### src/rtl/nibble_serial_loader_if.sv
// ---------------------------------------------------------------------------
// nibble_serial_loader_if
//
// Serial bit stream handshake carried into nibble_serial_loader.
//
// Signals:
//   sin_valid - producer has a serial bit on sin_data this cycle
//   sin_data  - serial bit value
//   sin_ready - loader can take a bit this cycle
//
// Modports:
//   master - bit producer (drives valid/data, observes ready)
//   slave  - the loader (observes valid/data, drives ready)
// ---------------------------------------------------------------------------
interface nibble_serial_loader_if;
    logic sin_valid;
    logic sin_data;
    logic sin_ready;

    modport master (
        output sin_valid,
        output sin_data,
        input  sin_ready
    );

    modport slave (
        input  sin_valid,
        input  sin_data,
        output sin_ready
    );
endinterface

### src/rtl/nibble_serial_loader.sv
// ---------------------------------------------------------------------------
// nibble_serial_loader
//
// Serial front end for the 4-bit parallel-load register. A frame is opened
// with start, then four data bits and one even-parity bit are taken over the
// sin valid/ready handshake. A good frame is committed to I with a one-cycle
// load pulse. A bad frame leaves I alone and gives a one-cycle err pulse.
//
// Parameters:
//   MSB_FIRST - 0: first data bit lands in I[0]; 1: first data bit in I[3]
//
// Ports:
//   clk   - clock, rising edge
//   rstb  - asynchronous active-low reset
//   start - frame start request, only looked at in IDLE
//   abort - synchronous cancel of the frame in progress
//   sin   - serial bit handshake (slave side)
//   I     - committed nibble, parallel input of the downstream register
//   load  - one-cycle commit pulse, load select of the downstream register
//   err   - one-cycle parity-error pulse
//   busy  - high in any state other than IDLE
// ---------------------------------------------------------------------------
module nibble_serial_loader #(
    parameter bit MSB_FIRST = 1'b0
) (
    input  logic                          clk,
    input  logic                          rstb,
    input  logic                          start,
    input  logic                          abort,
    nibble_serial_loader_if.slave         sin,
    output logic [3:0]                    I,
    output logic                          load,
    output logic                          err,
    output logic                          busy
);

    typedef enum logic [1:0] {
        IDLE   = 2'd0,
        DATA   = 2'd1,
        PARITY = 2'd2,
        LOAD   = 2'd3
    } state_t;

    state_t     state;
    logic [1:0] cnt;
    logic [3:0] sh;
    logic [1:0] bit_idx;
    logic       accept;

    // Handshake flags come straight from the state register so there is no
    // combinational path from any input to sin_ready or busy.
    assign sin.sin_ready = (state == DATA) || (state == PARITY);
    assign busy          = (state != IDLE);
    assign accept        = sin.sin_valid && sin.sin_ready;

    // In MSB-first mode the first bit has to land in sh[3]; 3 - cnt is the
    // bitwise inverse of the 2-bit counter.
    always_comb begin
        bit_idx = cnt;
        if (MSB_FIRST) begin
            bit_idx = ~cnt;
        end
    end

    always_ff @(posedge clk or negedge rstb) begin
        if (!rstb) begin
            state <= IDLE;
            cnt   <= 2'd0;
            sh    <= 4'd0;
            I     <= 4'd0;
            load  <= 1'b0;
            err   <= 1'b0;
        end else begin
            // load and err are pulses; they are only raised on the single
            // edge that leaves PARITY, so they can never overlap or repeat.
            load <= 1'b0;
            err  <= 1'b0;
            case (state)
                IDLE: begin
                    if (start && !abort) begin
                        state <= DATA;
                        cnt   <= 2'd0;
                        sh    <= 4'd0;
                    end
                end
                DATA: begin
                    // abort takes priority over a bit arriving on the same edge
                    if (abort) begin
                        state <= IDLE;
                        cnt   <= 2'd0;
                    end else if (accept) begin
                        sh[bit_idx] <= sin.sin_data;
                        cnt         <= cnt + 2'd1;
                        if (cnt == 2'd3) begin
                            state <= PARITY;
                        end
                    end
                end
                PARITY: begin
                    if (abort) begin
                        state <= IDLE;
                    end else if (accept) begin
                        // Even parity: data bits plus parity bit must XOR to 0
                        if ((^sh ^ sin.sin_data) == 1'b0) begin
                            state <= LOAD;
                            I     <= sh;
                            load  <= 1'b1;
                        end else begin
                            state <= IDLE;
                            err   <= 1'b1;
                        end
                    end
                end
                LOAD: begin
                    state <= IDLE;
                end
                default: begin
                    state <= IDLE;
                end
            endcase
        end
    end

endmodule

### src/flat_wrapper.sv
// flat-port wrapper written by rule: the top's interface ports become plain ports
module nibble_serial_loader_flat 
#(
    parameter bit MSB_FIRST = 1'b0
)
  (clk, rstb, start, abort, I, load, err, busy, sin_sin_valid, sin_sin_data, sin_sin_ready);
  nibble_serial_loader_if sin_i ();
  input  logic clk;
  input  logic rstb;
  input  logic start;
  input  logic abort;
  output logic [3:0] I;
  output logic load;
  output logic err;
  output logic busy;
  input wire logic [$bits(sin_i.sin_valid)-1:0] sin_sin_valid;
  input wire logic [$bits(sin_i.sin_data)-1:0] sin_sin_data;
  output wire logic [$bits(sin_i.sin_ready)-1:0] sin_sin_ready;
  assign sin_i.sin_valid = sin_sin_valid;
  assign sin_i.sin_data = sin_sin_data;
  assign sin_sin_ready = sin_i.sin_ready;
  nibble_serial_loader #(.MSB_FIRST(MSB_FIRST)) u_core (.clk(clk), .rstb(rstb), .start(start), .abort(abort), .sin(sin_i), .I(I), .load(load), .err(err), .busy(busy));
endmodule
### config.mk
export PLATFORM = ihp-sg13g2
export DESIGN_NAME = nibble_serial_loader_flat
export DESIGN_NICKNAME = d
export VERILOG_FILES = /design/src/rtl/nibble_serial_loader_if.sv /design/src/rtl/nibble_serial_loader.sv /design/src/flat_wrapper.sv
export SDC_FILE = /design/constraint.sdc
export NUM_CORES = 1
export LEC_CHECK = 0
export ABC_AREA = 1
export BUFFER_PORTS_ARGS = -buffer_cell sg13g2_buf_2
export CAP_MARGIN = 20
export CORE_AREA = 20 20 83 86
export CTS_CLUSTER_SIZE = 5
export DETAILED_ROUTE_END_ITERATION = 16
export DIE_AREA = 0 0 103 106
export GPL_TIMING_DRIVEN = 0
export PLACE_DENSITY_LB_ADDON = 0.08
export REMOVE_ABC_BUFFERS = 1
export SLEW_MARGIN = 10
export SYNTH_ARGS = -nofsm -noshare
export SYNTH_HDL_FRONTEND = slang
export SYNTH_SLANG_ARGS = --single-unit
### constraint.sdc
create_clock -name clk -period 1.1 [get_ports clk]
set_input_delay 0.11 -clock clk [delete_from_list [all_inputs] [get_ports clk]]
set_output_delay 0.11 -clock clk [all_outputs]
set_load 0.02 [all_outputs]
==> results of run 1 <==
-- worst register-to-register path, stage delays in order, from the launching register on --
cell and delay (ns):
dfrbpq_2 0.23, inv_4 0.04, nand2_2 0.09, nor2_2 0.10, nand2_2 0.05, o21ai_1 0.07, nand3_1 0.12, buf_4 0.10
o21ai_1 0.07
-- cell families (layout without fill, tap and decap cells) --
group	Yosys count	count (layout)
xor gates and xnor gates	2	2
buffers and inverters	13	39
AOI/OAI and AO/OA	18	18
and+or+nand+nor	53	53
DFF	14	14
-- per-stage QoR --
stage,hold slack [ns],setup WS (ns)
after floorplan,0.207,0.143
after global placement,0.274,-0.0407
after detailed placement,0.277,-0.0534
after CTS,0.182,0.0260
after global routing,0.212,-0.00254
final,0.203,0.106
-- layer usage --
layer,global-route usage (%),routed length [um]
Metal2,8.23,1260
Metal3,5.53,1140
Metal4,0,12
Metal5,0,0
-- registers in the layout (all words and copies together), names as in the netlist --
name            count
u_core.bit_idx      2
u_core.I            4
u_core.sh           4
u_core.load         1
u_core.state        2
u_core.err          1
-- layout make-up --
class	count	share of cell area [%]
Clock buffer	3	1.66
Inverter	13	4.65
Multi-Input combinational cell	73	39.4
Sequential cell	14	42.2
Timing Repair Buffer	23	12.1
-- report_power, final --
| part | switching, uW | internal (uW) |
|---|---|---|
| Sequential | 94.4 | 914 |
| Clock | 97.4 | 55.0 |
| Combinational | 439 | 256 |
| Total | 631 | 1230 |
-- cells in the mapped netlist --
cell / instances
xor2_1: 1
a21oi_1: 8
nand3_1: 10
inv_1: 12
nor3_2: 1
o21ai_1: 10
nand2_1: 31
inv_4: 1
dfrbpq_1: 14
xnor2_1: 1
nor2_1: 5
nor2_2: 1
nand2_2: 3
nor2b_1: 2
-- worst max-delay path by stage --
stage / from / to / slack (ns)
after floorplan: u_core.state[0] / u_core.sh[0] / 0.14
after CTS: u_core.sh[0] / u_core.I[1] / 0.03
final: u_core.state[1] / u_core.sh[0] / 0.11
after global placement: u_core.state[1] / u_core.sh[3] / -0.04
after detailed placement: u_core.state[1] / u_core.sh[0] / -0.05
after global routing: u_core.state[0] / u_core.sh[0] / -0.003
-- repair_timing --
action,4_1_cts,5_1_grt
gates resized for setup,0,9
endpoints found under the setup margin,4,13
gates cloned,0,0
pin swaps,2,2
setup buffers,3,5
==> impl_metrics.toml, run 1 <==
[critical_path]
r2r_cells = 8
critPathTopFamily = "simple AND/OR/NAND/NOR gates"
crit_type = "reg2reg"
path_depth = 8
crit_path_top_delay_cell = "dfrbpq_2"
r2r_end = "u_core.sh[0]"
rr_startpoint = "u_core.state[1]"
regToRegSetupSlack_ns = 0.11
critical_path_arrival_ns = 1.04
crit_required_ns = 1.15
critPathBufInv = 2
critPathMaxStageDelay_ns = 0.23
endpoint_kind = "flip-flop"
crit_path_max_fanout = 5
cp_cell_sequence = "inv_4 -> nand2_2 -> nor2_2 -> nand2_2 -> o21ai_1 -> nand3_1 -> buf_4 -> o21ai_1"
critPathLaunchType = "flip-flop"

[clocking]
cts_htree_levels = 1
insertion_delay_ns = 0.17
cts_made_buffers = 3
cts_num_sinks = 14
cts.clk_slew.worst_paths_ns = 0.08
cts_tree = "done"
hold_buffers = 0
cts-root-buf = "buf_2"
cts_buffer_depth = 2

[finish]
layout.cells.non_filler = 126
final_layout_size_suffix_gt1_share_pct = 25.4
final_cell_mix = "nand2_1 (26), buf_2 (16), inv_1 (12)"
fillers = 241
fin_area_sq_mm = 0.00164
seq_area_sq_um = 691
antennaDiodeCount = 0
post-route-util_pct = 43.4
nets = 134
areaGrowthSynthToFinish_pct = 18.3
multi_input_area_sq_um = 646
mostFrequentLayoutCell = "nand2_1"

[floorplanning]
num_tap_cells = 0
dieArea_sq_mm = 0.0109
die_y_um = 106
start_util_pct = 36.7
io_pins = 14
die_w_um = 103
rows = 16
core_area_sq_mm = 0.00377

[synth]
syn-cell-area_sq_mm = 0.00138
synth-simple-area-share_pct = 31.1
synth_mux_area_share_pct = 0
yosysTopAreaCell = "dfrbpq_1"
synth_compound_area_share_pct = 11.8
synth_area_leaders = "dfrbpq_1 (50%), nand2_1 (16%), nand3_1 (6.6%)"
synth_cells = 100
syn_area_per_cell_sq_um = 13.8
synth_cell_types = 14
ys_ff_latch = 14
synth_comb_area_leader = "simple AND/OR/NAND/NOR gates"
yosysSeqAreaShare_pct = 49.5
synth-xor-area-share_pct = 2.10
ys_warn_count = 1
yosys.area.top_type_share_pct = 49.5

[power]
power.total_uw = 1860
powerDensity_mw_per_mm2 = 1130
p_leak_uw = 0.139
peakVddDrop_mv = 10.3

[detailed_routing]
wl_per_cell_um = 19.2
drc = 0
postRouteAntennaNets = 0
viasPerCell = 5.37
drt_wl_total_um = 2420
drtIter0Drc = 52
firstDrtPassIters = 4
routed-via-count = 676

[grt]
grt_pass1_vias = 678
grt_max_degree = 9
track_usage_pct = 3.34
antenna_found_initial = 0
grt_overflow = 0
grt_pass1_wl_um = 3890

[sta]
max_slew.worst_pin.slew_ns = 0.262
period_share_pct = 90.4
worst_slew_margin_rel_pct = 89.6
finalSetupViolations = 0
fin_skew_ns = 0.00453
finalHoldViolCount = 0
maxSlewViolCount = 0
drv_fanout = 0
setup_tns_ns = 0
fin_crit_ns = 0.994
fmax_mhz = 1010

[job]
maxCapViolCount = 0

[min_path]
hold_class = "in2reg"
min_path_cells = 4
holdPathEnd = "u_core.state[1]"
worstHoldStart = "abort"

[placed_design]
io_buffer_count = 13
placed_cells = 115
hpwl_um = 1850
routabilityCongestion = 0.508
place_area_sq_mm = 0.00152

[run_status]
outcome = "finished, final reports clean"
Power figures use the tool's default switching activity.
==> run 2: changes to the inputs <==
==> constraint.sdc (replaced) <==
create_clock -name clk -period 0.8 [get_ports clk]
set_input_delay 0.08 -clock clk [delete_from_list [all_inputs] [get_ports clk]]
set_output_delay 0.08 -clock clk [all_outputs]
set_load 0.02 [all_outputs]
==> run 2 against run 1 <==
- non-clock buffer count up 15
- die area unchanged
- sequential share of layout area down 4.8 points
- clock power up 39%
- critical path type unchanged
- hold slack worse by 0.021 ns
- combinational power up 100%
- clock skew about the same
- critical endpoint is now u_core.state[1]
- sequential power up 38%
- register-to-register slack worse by 0.25 ns
- global-route usage up 0.24 points
- final cell count up 12%
- the flow now finishes with violations (negative setup slack)
==> impl_metrics.toml, run 2 (synthesis results as in run 1) <==
[run_status]
outcome = "complete, but fails checks"
violations = "negative setup slack"

[sta]
worst_slew_margin_rel_pct = 90.0
max_slew.worst_pin.slew_ns = 0.252
timing.final.ws_setup_ns = -0.149
whs_ns = 0.181
fmax_mhz = 1050
setup_tns_ns = -1.42
finalHoldViolCount = 0
drv_fanout = 0
fin_crit_ns = 0.949
finalSetupViolations = 15
rsz0062_at_grt = "true"
period_share_pct = 119
fin_skew_ns = 0.00422
maxSlewViolCount = 0

[detailed_routing]
wl_metal3_um = 1140
viasPerCell = 5.32
firstDrtPassIters = 4
drc = 0
routed-via-count = 750
drt_wl_total_um = 2770
wl_metal2_um = 1510
wl_per_cell_um = 19.7
drtIter0Drc = 46
postRouteAntennaNets = 0
routed-wl-metal4_um = 127

[finish]
final_cell_mix = "buf_2 (19), nand2_1 (18), buf_1 (18)"
layout.cells.non_filler = 141
mostFrequentLayoutCell = "buf_2"
seq_area_sq_um = 697
fillers = 232
multi_input_area_sq_um = 695
reg_top3 = "u_core.I (4), u_core.sh (4)"
antennaDiodeCount = 0
nets = 149
fin_area_sq_mm = 0.00186
areaGrowthSynthToFinish_pct = 34.6
final_layout_size_suffix_gt1_share_pct = 39.0

[critical_path]
critical_path_arrival_ns = 1.02
crit_required_ns = 0.87
crit_path_max_fanout = 4
r2r_end = "u_core.state[1]"
endpoint_kind = "flip-flop"
critPathLaunchType = "flip-flop"
rr_startpoint = "u_core.state[1]"
crit_type = "reg2reg"
r2r_cells = 7
crit_start = "u_core.state[1]"
crit_end = "u_core.state[1]"
regToRegSetupSlack_ns = -0.15

[power]
powerDensity_mw_per_mm2 = 1620
seqPwrFrac_pct = 46.2
internal_power_uw = 1970
power.switching_uw = 1040
p_leak_uw = 0.129
peakVddDrop_mv = 28.0
power.total_uw = 3010
p_comb_share_pct = 46.7
power_frac_clock_pct = 7.1
switching_share_pct = 34.6

[grt]
grt_pass1_vias = 720
grt_pass1_wl_um = 4220
antenna_found_initial = 0
track_usage_pct = 3.58
grt_overflow = 0
grt_max_degree = 9

[floorplanning]
die_w_um = 103
rows = 16
io_pins = 14
dieArea_sq_mm = 0.0109
num_tap_cells = 0
die_y_um = 106
start_util_pct = 36.7
core_area_sq_mm = 0.00377

[job]
maxCapViolCount = 0

[min_path]
min_path_cells = 4
hold_class = "in2reg"

[clocking]
cts_tree = "done"
cts-root-buf = "buf_2"
cts_made_buffers = 3
cts.clk_slew.worst_paths_ns = 0.08
cts_htree_levels = 1
cts_buffer_depth = 2
insertion_delay_ns = 0.17
cts_num_sinks = 14

[placed_design]
io_buffer_count = 13
place_area_sq_mm = 0.00152
routabilityCongestion = 0.508
placed_cells = 115
hpwl_um = 1850
[run 2: cell types whose count changed in the layout (fill, tap and decap cells not counted), sizes merged]
| cell | before | now |
|---|---|---|
| buf | 26 | 41 |
[run 2: worst min path at each step]
stage	from	endpoint	slack (ns)
floorplan	rstb	u_core.I[0]	0.18
global placement	u_core.I[2]	u_core.I[2]	0.27
detailed placement	u_core.I[3]	u_core.I[3]	0.28
CTS	abort	u_core.state[1]	0.16
global route	abort	u_core.state[0]	0.18
finish	abort	u_core.state[1]	0.18
[run 2: worst max-delay path, stage by stage (launching register included)]
cell	delay, ns
dfrbpq_2	0.23
buf_2	0.09
nand2_2	0.08
o21ai_1	0.15
nand2_2	0.09
buf_2	0.10
a21oi_2	0.06
a21oi_1	0.03
[run 2: stage by stage]
stage | utilization (%) | setup WS, ns
detailed placement | 40.2 | -0.353
global route | 49.4 | -0.218
finish | 49.4 | -0.149
floorplan | - | -0.157
global placement | 39.8 | -0.341
CTS | 47.4 | -0.0997
[run 2: area by class of cell]
cell class	count	area share (%)
repair buffers	38	19.4
inverters	13	4.48
multi-input cells	73	37.3
clock buffers	3	1.46
flip-flops and latches	14	37.4
[run 2: routing by layer]
layer / global-route usage [%] / share of wire (%) / vias up
Metal5: 0 / 0 / -
Metal3: 5.53 / 41 / 17
Metal4: 0 / 4.6 / 0
Metal2: 9.38 / 54 / 318
Metal1: - / - / 415
[run 2: repair_timing]
| action | CTS | global route |
|---|---|---|
| gates resized for setup | 23 | 11 |
| endpoints found under the setup margin | 15 | 15 |
| setup buffers | 18 | 6 |
| hold buffers | 0 | 0 |
| pin swaps | 10 | 12 |
[run 2: power by group through the flow]
stage                     clock, uW  combinational (uW)  sequential [uW]
after floorplan                   0                 615             1400
after global placement            0                 868             1390
after detailed placement          0                 878             1400
after CTS                       223                1270             1390
after global routing            247                1550             1410
final                           213                1410             1390
==> run 3: changes to the inputs <==
--- a/config.mk
+++ b/config.mk
@@ -8,10 +8,10 @@
 export ABC_AREA = 1
 export BUFFER_PORTS_ARGS = -buffer_cell sg13g2_buf_2
 export CAP_MARGIN = 20
-export CORE_AREA = 20 20 83 86
+export CORE_AREA = 24 24 87 90
 export CTS_CLUSTER_SIZE = 5
 export DETAILED_ROUTE_END_ITERATION = 16
-export DIE_AREA = 0 0 103 106
+export DIE_AREA = 0 0 111 114
 export GPL_TIMING_DRIVEN = 0
 export PLACE_DENSITY_LB_ADDON = 0.08
 export REMOVE_ABC_BUFFERS = 1
==> run 3 against run 2 <==
- the flow still finishes with violations (negative setup slack)
- clock power is 5% lower
- first-iteration DRC count is 24% lower
- global-route usage is 0.44 points lower
- critical path depth is 1 higher
- setup slack better by 0.0014 ns
- die area is 16% higher
- flip-flop and latch count stayed put
- critical endpoint unchanged
- largest cell class unchanged
- largest power group is now sequential cells
==> impl_metrics.toml, run 3 (synthesis results as in run 1) <==
[finish]
reg_top3 = "u_core.I (4), u_core.sh (4)"
final_cell_mix = "nand2_1 (23), buf_2 (20), buf_1 (20)"
mostFrequentLayoutCell = "nand2_1"
nets = 151
antennaDiodeCount = 0
final_layout_size_suffix_gt1_share_pct = 33.6
fin_area_sq_mm = 0.00184
areaGrowthSynthToFinish_pct = 32.8

[sta]
max_slew.worst_pin.slew_ns = 0.223
drv_fanout = 0
finalSetupViolations = 15
rsz0062_at_grt = "true"
fin_crit_ns = 0.948
worst_slew_margin_rel_pct = 91.1
period_share_pct = 118
fmax_mhz = 1060
maxSlewViolCount = 0
finalHoldViolCount = 0
timing.final.ws_setup_ns = -0.148
whs_ns = 0.188
fin_skew_ns = 0.00335

[placed_design]
routabilityCongestion = 0.492
hpwl_um = 1950
io_buffer_count = 13
place_area_sq_mm = 0.00152

[detailed_routing]
routed-via-count = 730
drt_wl_total_um = 2690
wl_per_cell_um = 18.8
wl_metal3_um = 1210
viasPerCell = 5.10
routed-wl-metal4_um = 38
wl_metal2_um = 1450
firstDrtPassIters = 4
postRouteAntennaNets = 0
drc = 0
drtIter0Drc = 35

[power]
p_leak_uw = 0.128
powerDensity_mw_per_mm2 = 1590
peakVddDrop_mv = 21.2

[grt]
antenna_found_initial = 0
grt_pass1_vias = 742
grt_pass1_wl_um = 4440
grt_overflow = 0
grt_max_degree = 9
track_usage_pct = 3.14

[min_path]
holdPathEnd = "u_core.load"
worstHoldStart = "abort"
min_path_cells = 4
hold_class = "in2reg"

[floorplanning]
io_pins = 14
die_y_um = 114
dieArea_sq_mm = 0.0127
core_area_sq_mm = 0.00380
die_w_um = 111
rows = 16
start_util_pct = 36.4
num_tap_cells = 0

[critical_path]
rr_startpoint = "u_core.state[1]"
cp_cell_sequence = "buf_8 -> nand2_2 -> buf_1 -> o21ai_1 -> nand2_2 -> buf_2 -> a21oi_2 -> a21oi_1"
crit_path_top_delay_cell = "dfrbpq_2"
crit_type = "reg2reg"
critPathLaunchType = "flip-flop"
regToRegSetupSlack_ns = -0.15
cpMostUsedCell = "nand2_2"
r2r_end = "u_core.state[1]"
critPathMaxStageDelay_ns = 0.23
crit_path_max_fanout = 3
r2r_cells = 8
endpoint_kind = "flip-flop"
crit_required_ns = 0.86
critical_path_arrival_ns = 1.01

[clocking]
cts_made_buffers = 3
cts.clk_slew.worst_paths_ns = 0.07
cts_tree = "done"
insertion_delay_ns = 0.17
cts_htree_levels = 1
hold_buffers = 0
cts_buffer_depth = 2
cts_num_sinks = 14
cts-root-buf = "buf_2"

[run_status]
outcome = "complete, but fails checks"
violations = "negative setup slack"

[job]
maxCapViolCount = 0
-- run 3: final cells by class --
type	count	area (sq um)
multi-input combinational	73	677
sequential	14	695
clock buffer	3	27.2
inverter	13	78.0
timing repair buffer	40	361
fill	250	1970
-- run 3: worst max path at each step --
| stage | start | to | slack [ns] | cells past startpoint |
|---|---|---|---|---|
| after detailed placement | u_core.state[1] | u_core.sh[3] | -0.38 | 7 |
| final | u_core.state[1] | u_core.state[1] | -0.15 | 8 |
| after global placement | u_core.state[1] | u_core.sh[3] | -0.36 | 7 |
| after floorplan | u_core.state[0] | u_core.sh[0] | -0.16 | 5 |
| after CTS | u_core.state[1] | u_core.sh[1] | -0.12 | 8 |
| after global routing | u_core.state[1] | u_core.state[1] | -0.24 | 8 |
-- run 3: power breakdown --
| part | internal [uW] | total [uW] | switching [uW] |
|---|---|---|---|
| Combinational | 580 | 1320 | 744 |
| Clock | 75.5 | 202 | 127 |
| Sequential | 1260 | 1390 | 124 |
| Total | 1920 | 2910 | 995 |
-- run 3: per-stage QoR --
stage                     power [uW]  setup WS, ns  util (%)  setup TNS, ns  cells
after detailed placement        2290        -0.382      39.9          -3.45    115
after floorplan                 2010        -0.157         -          -1.12    100
after global placement          2270        -0.358      39.5          -3.28    113
after global routing            3140        -0.238      48.3          -2.84    143
final                           2910        -0.148      48.3          -1.50    143
after CTS                       2780        -0.115      46.5          -1.37    141
-- run 3: critical path, delay by kind of cell, from the launching register on --
family | cells | cell delay [ns]
AO/OA/AOI/OAI | 3 | 0.20
AND/OR/NAND/NOR | 2 | 0.14
buffers and inverters | 3 | 0.25
flip-flops | 1 | 0.23
-- run 3: timing repair --
item | in CTS | in global routing
setup endpoints to repair | 15 | 15
pin swaps | 12 | 6
gates resized for setup | 16 | 8
setup buffers | 24 | 2
hold endpoints to repair | 0 | 0
-- run 3: metal layers --
metal / up-vias / track usage [%] / part of all wire (%)
Metal1: 416 / - / -
Metal2: 306 / 7.98 / 54
Metal3: 8 / 4.97 / 45
Metal4: 0 / 0 / 1.4
Metal5: - / 0 / 0
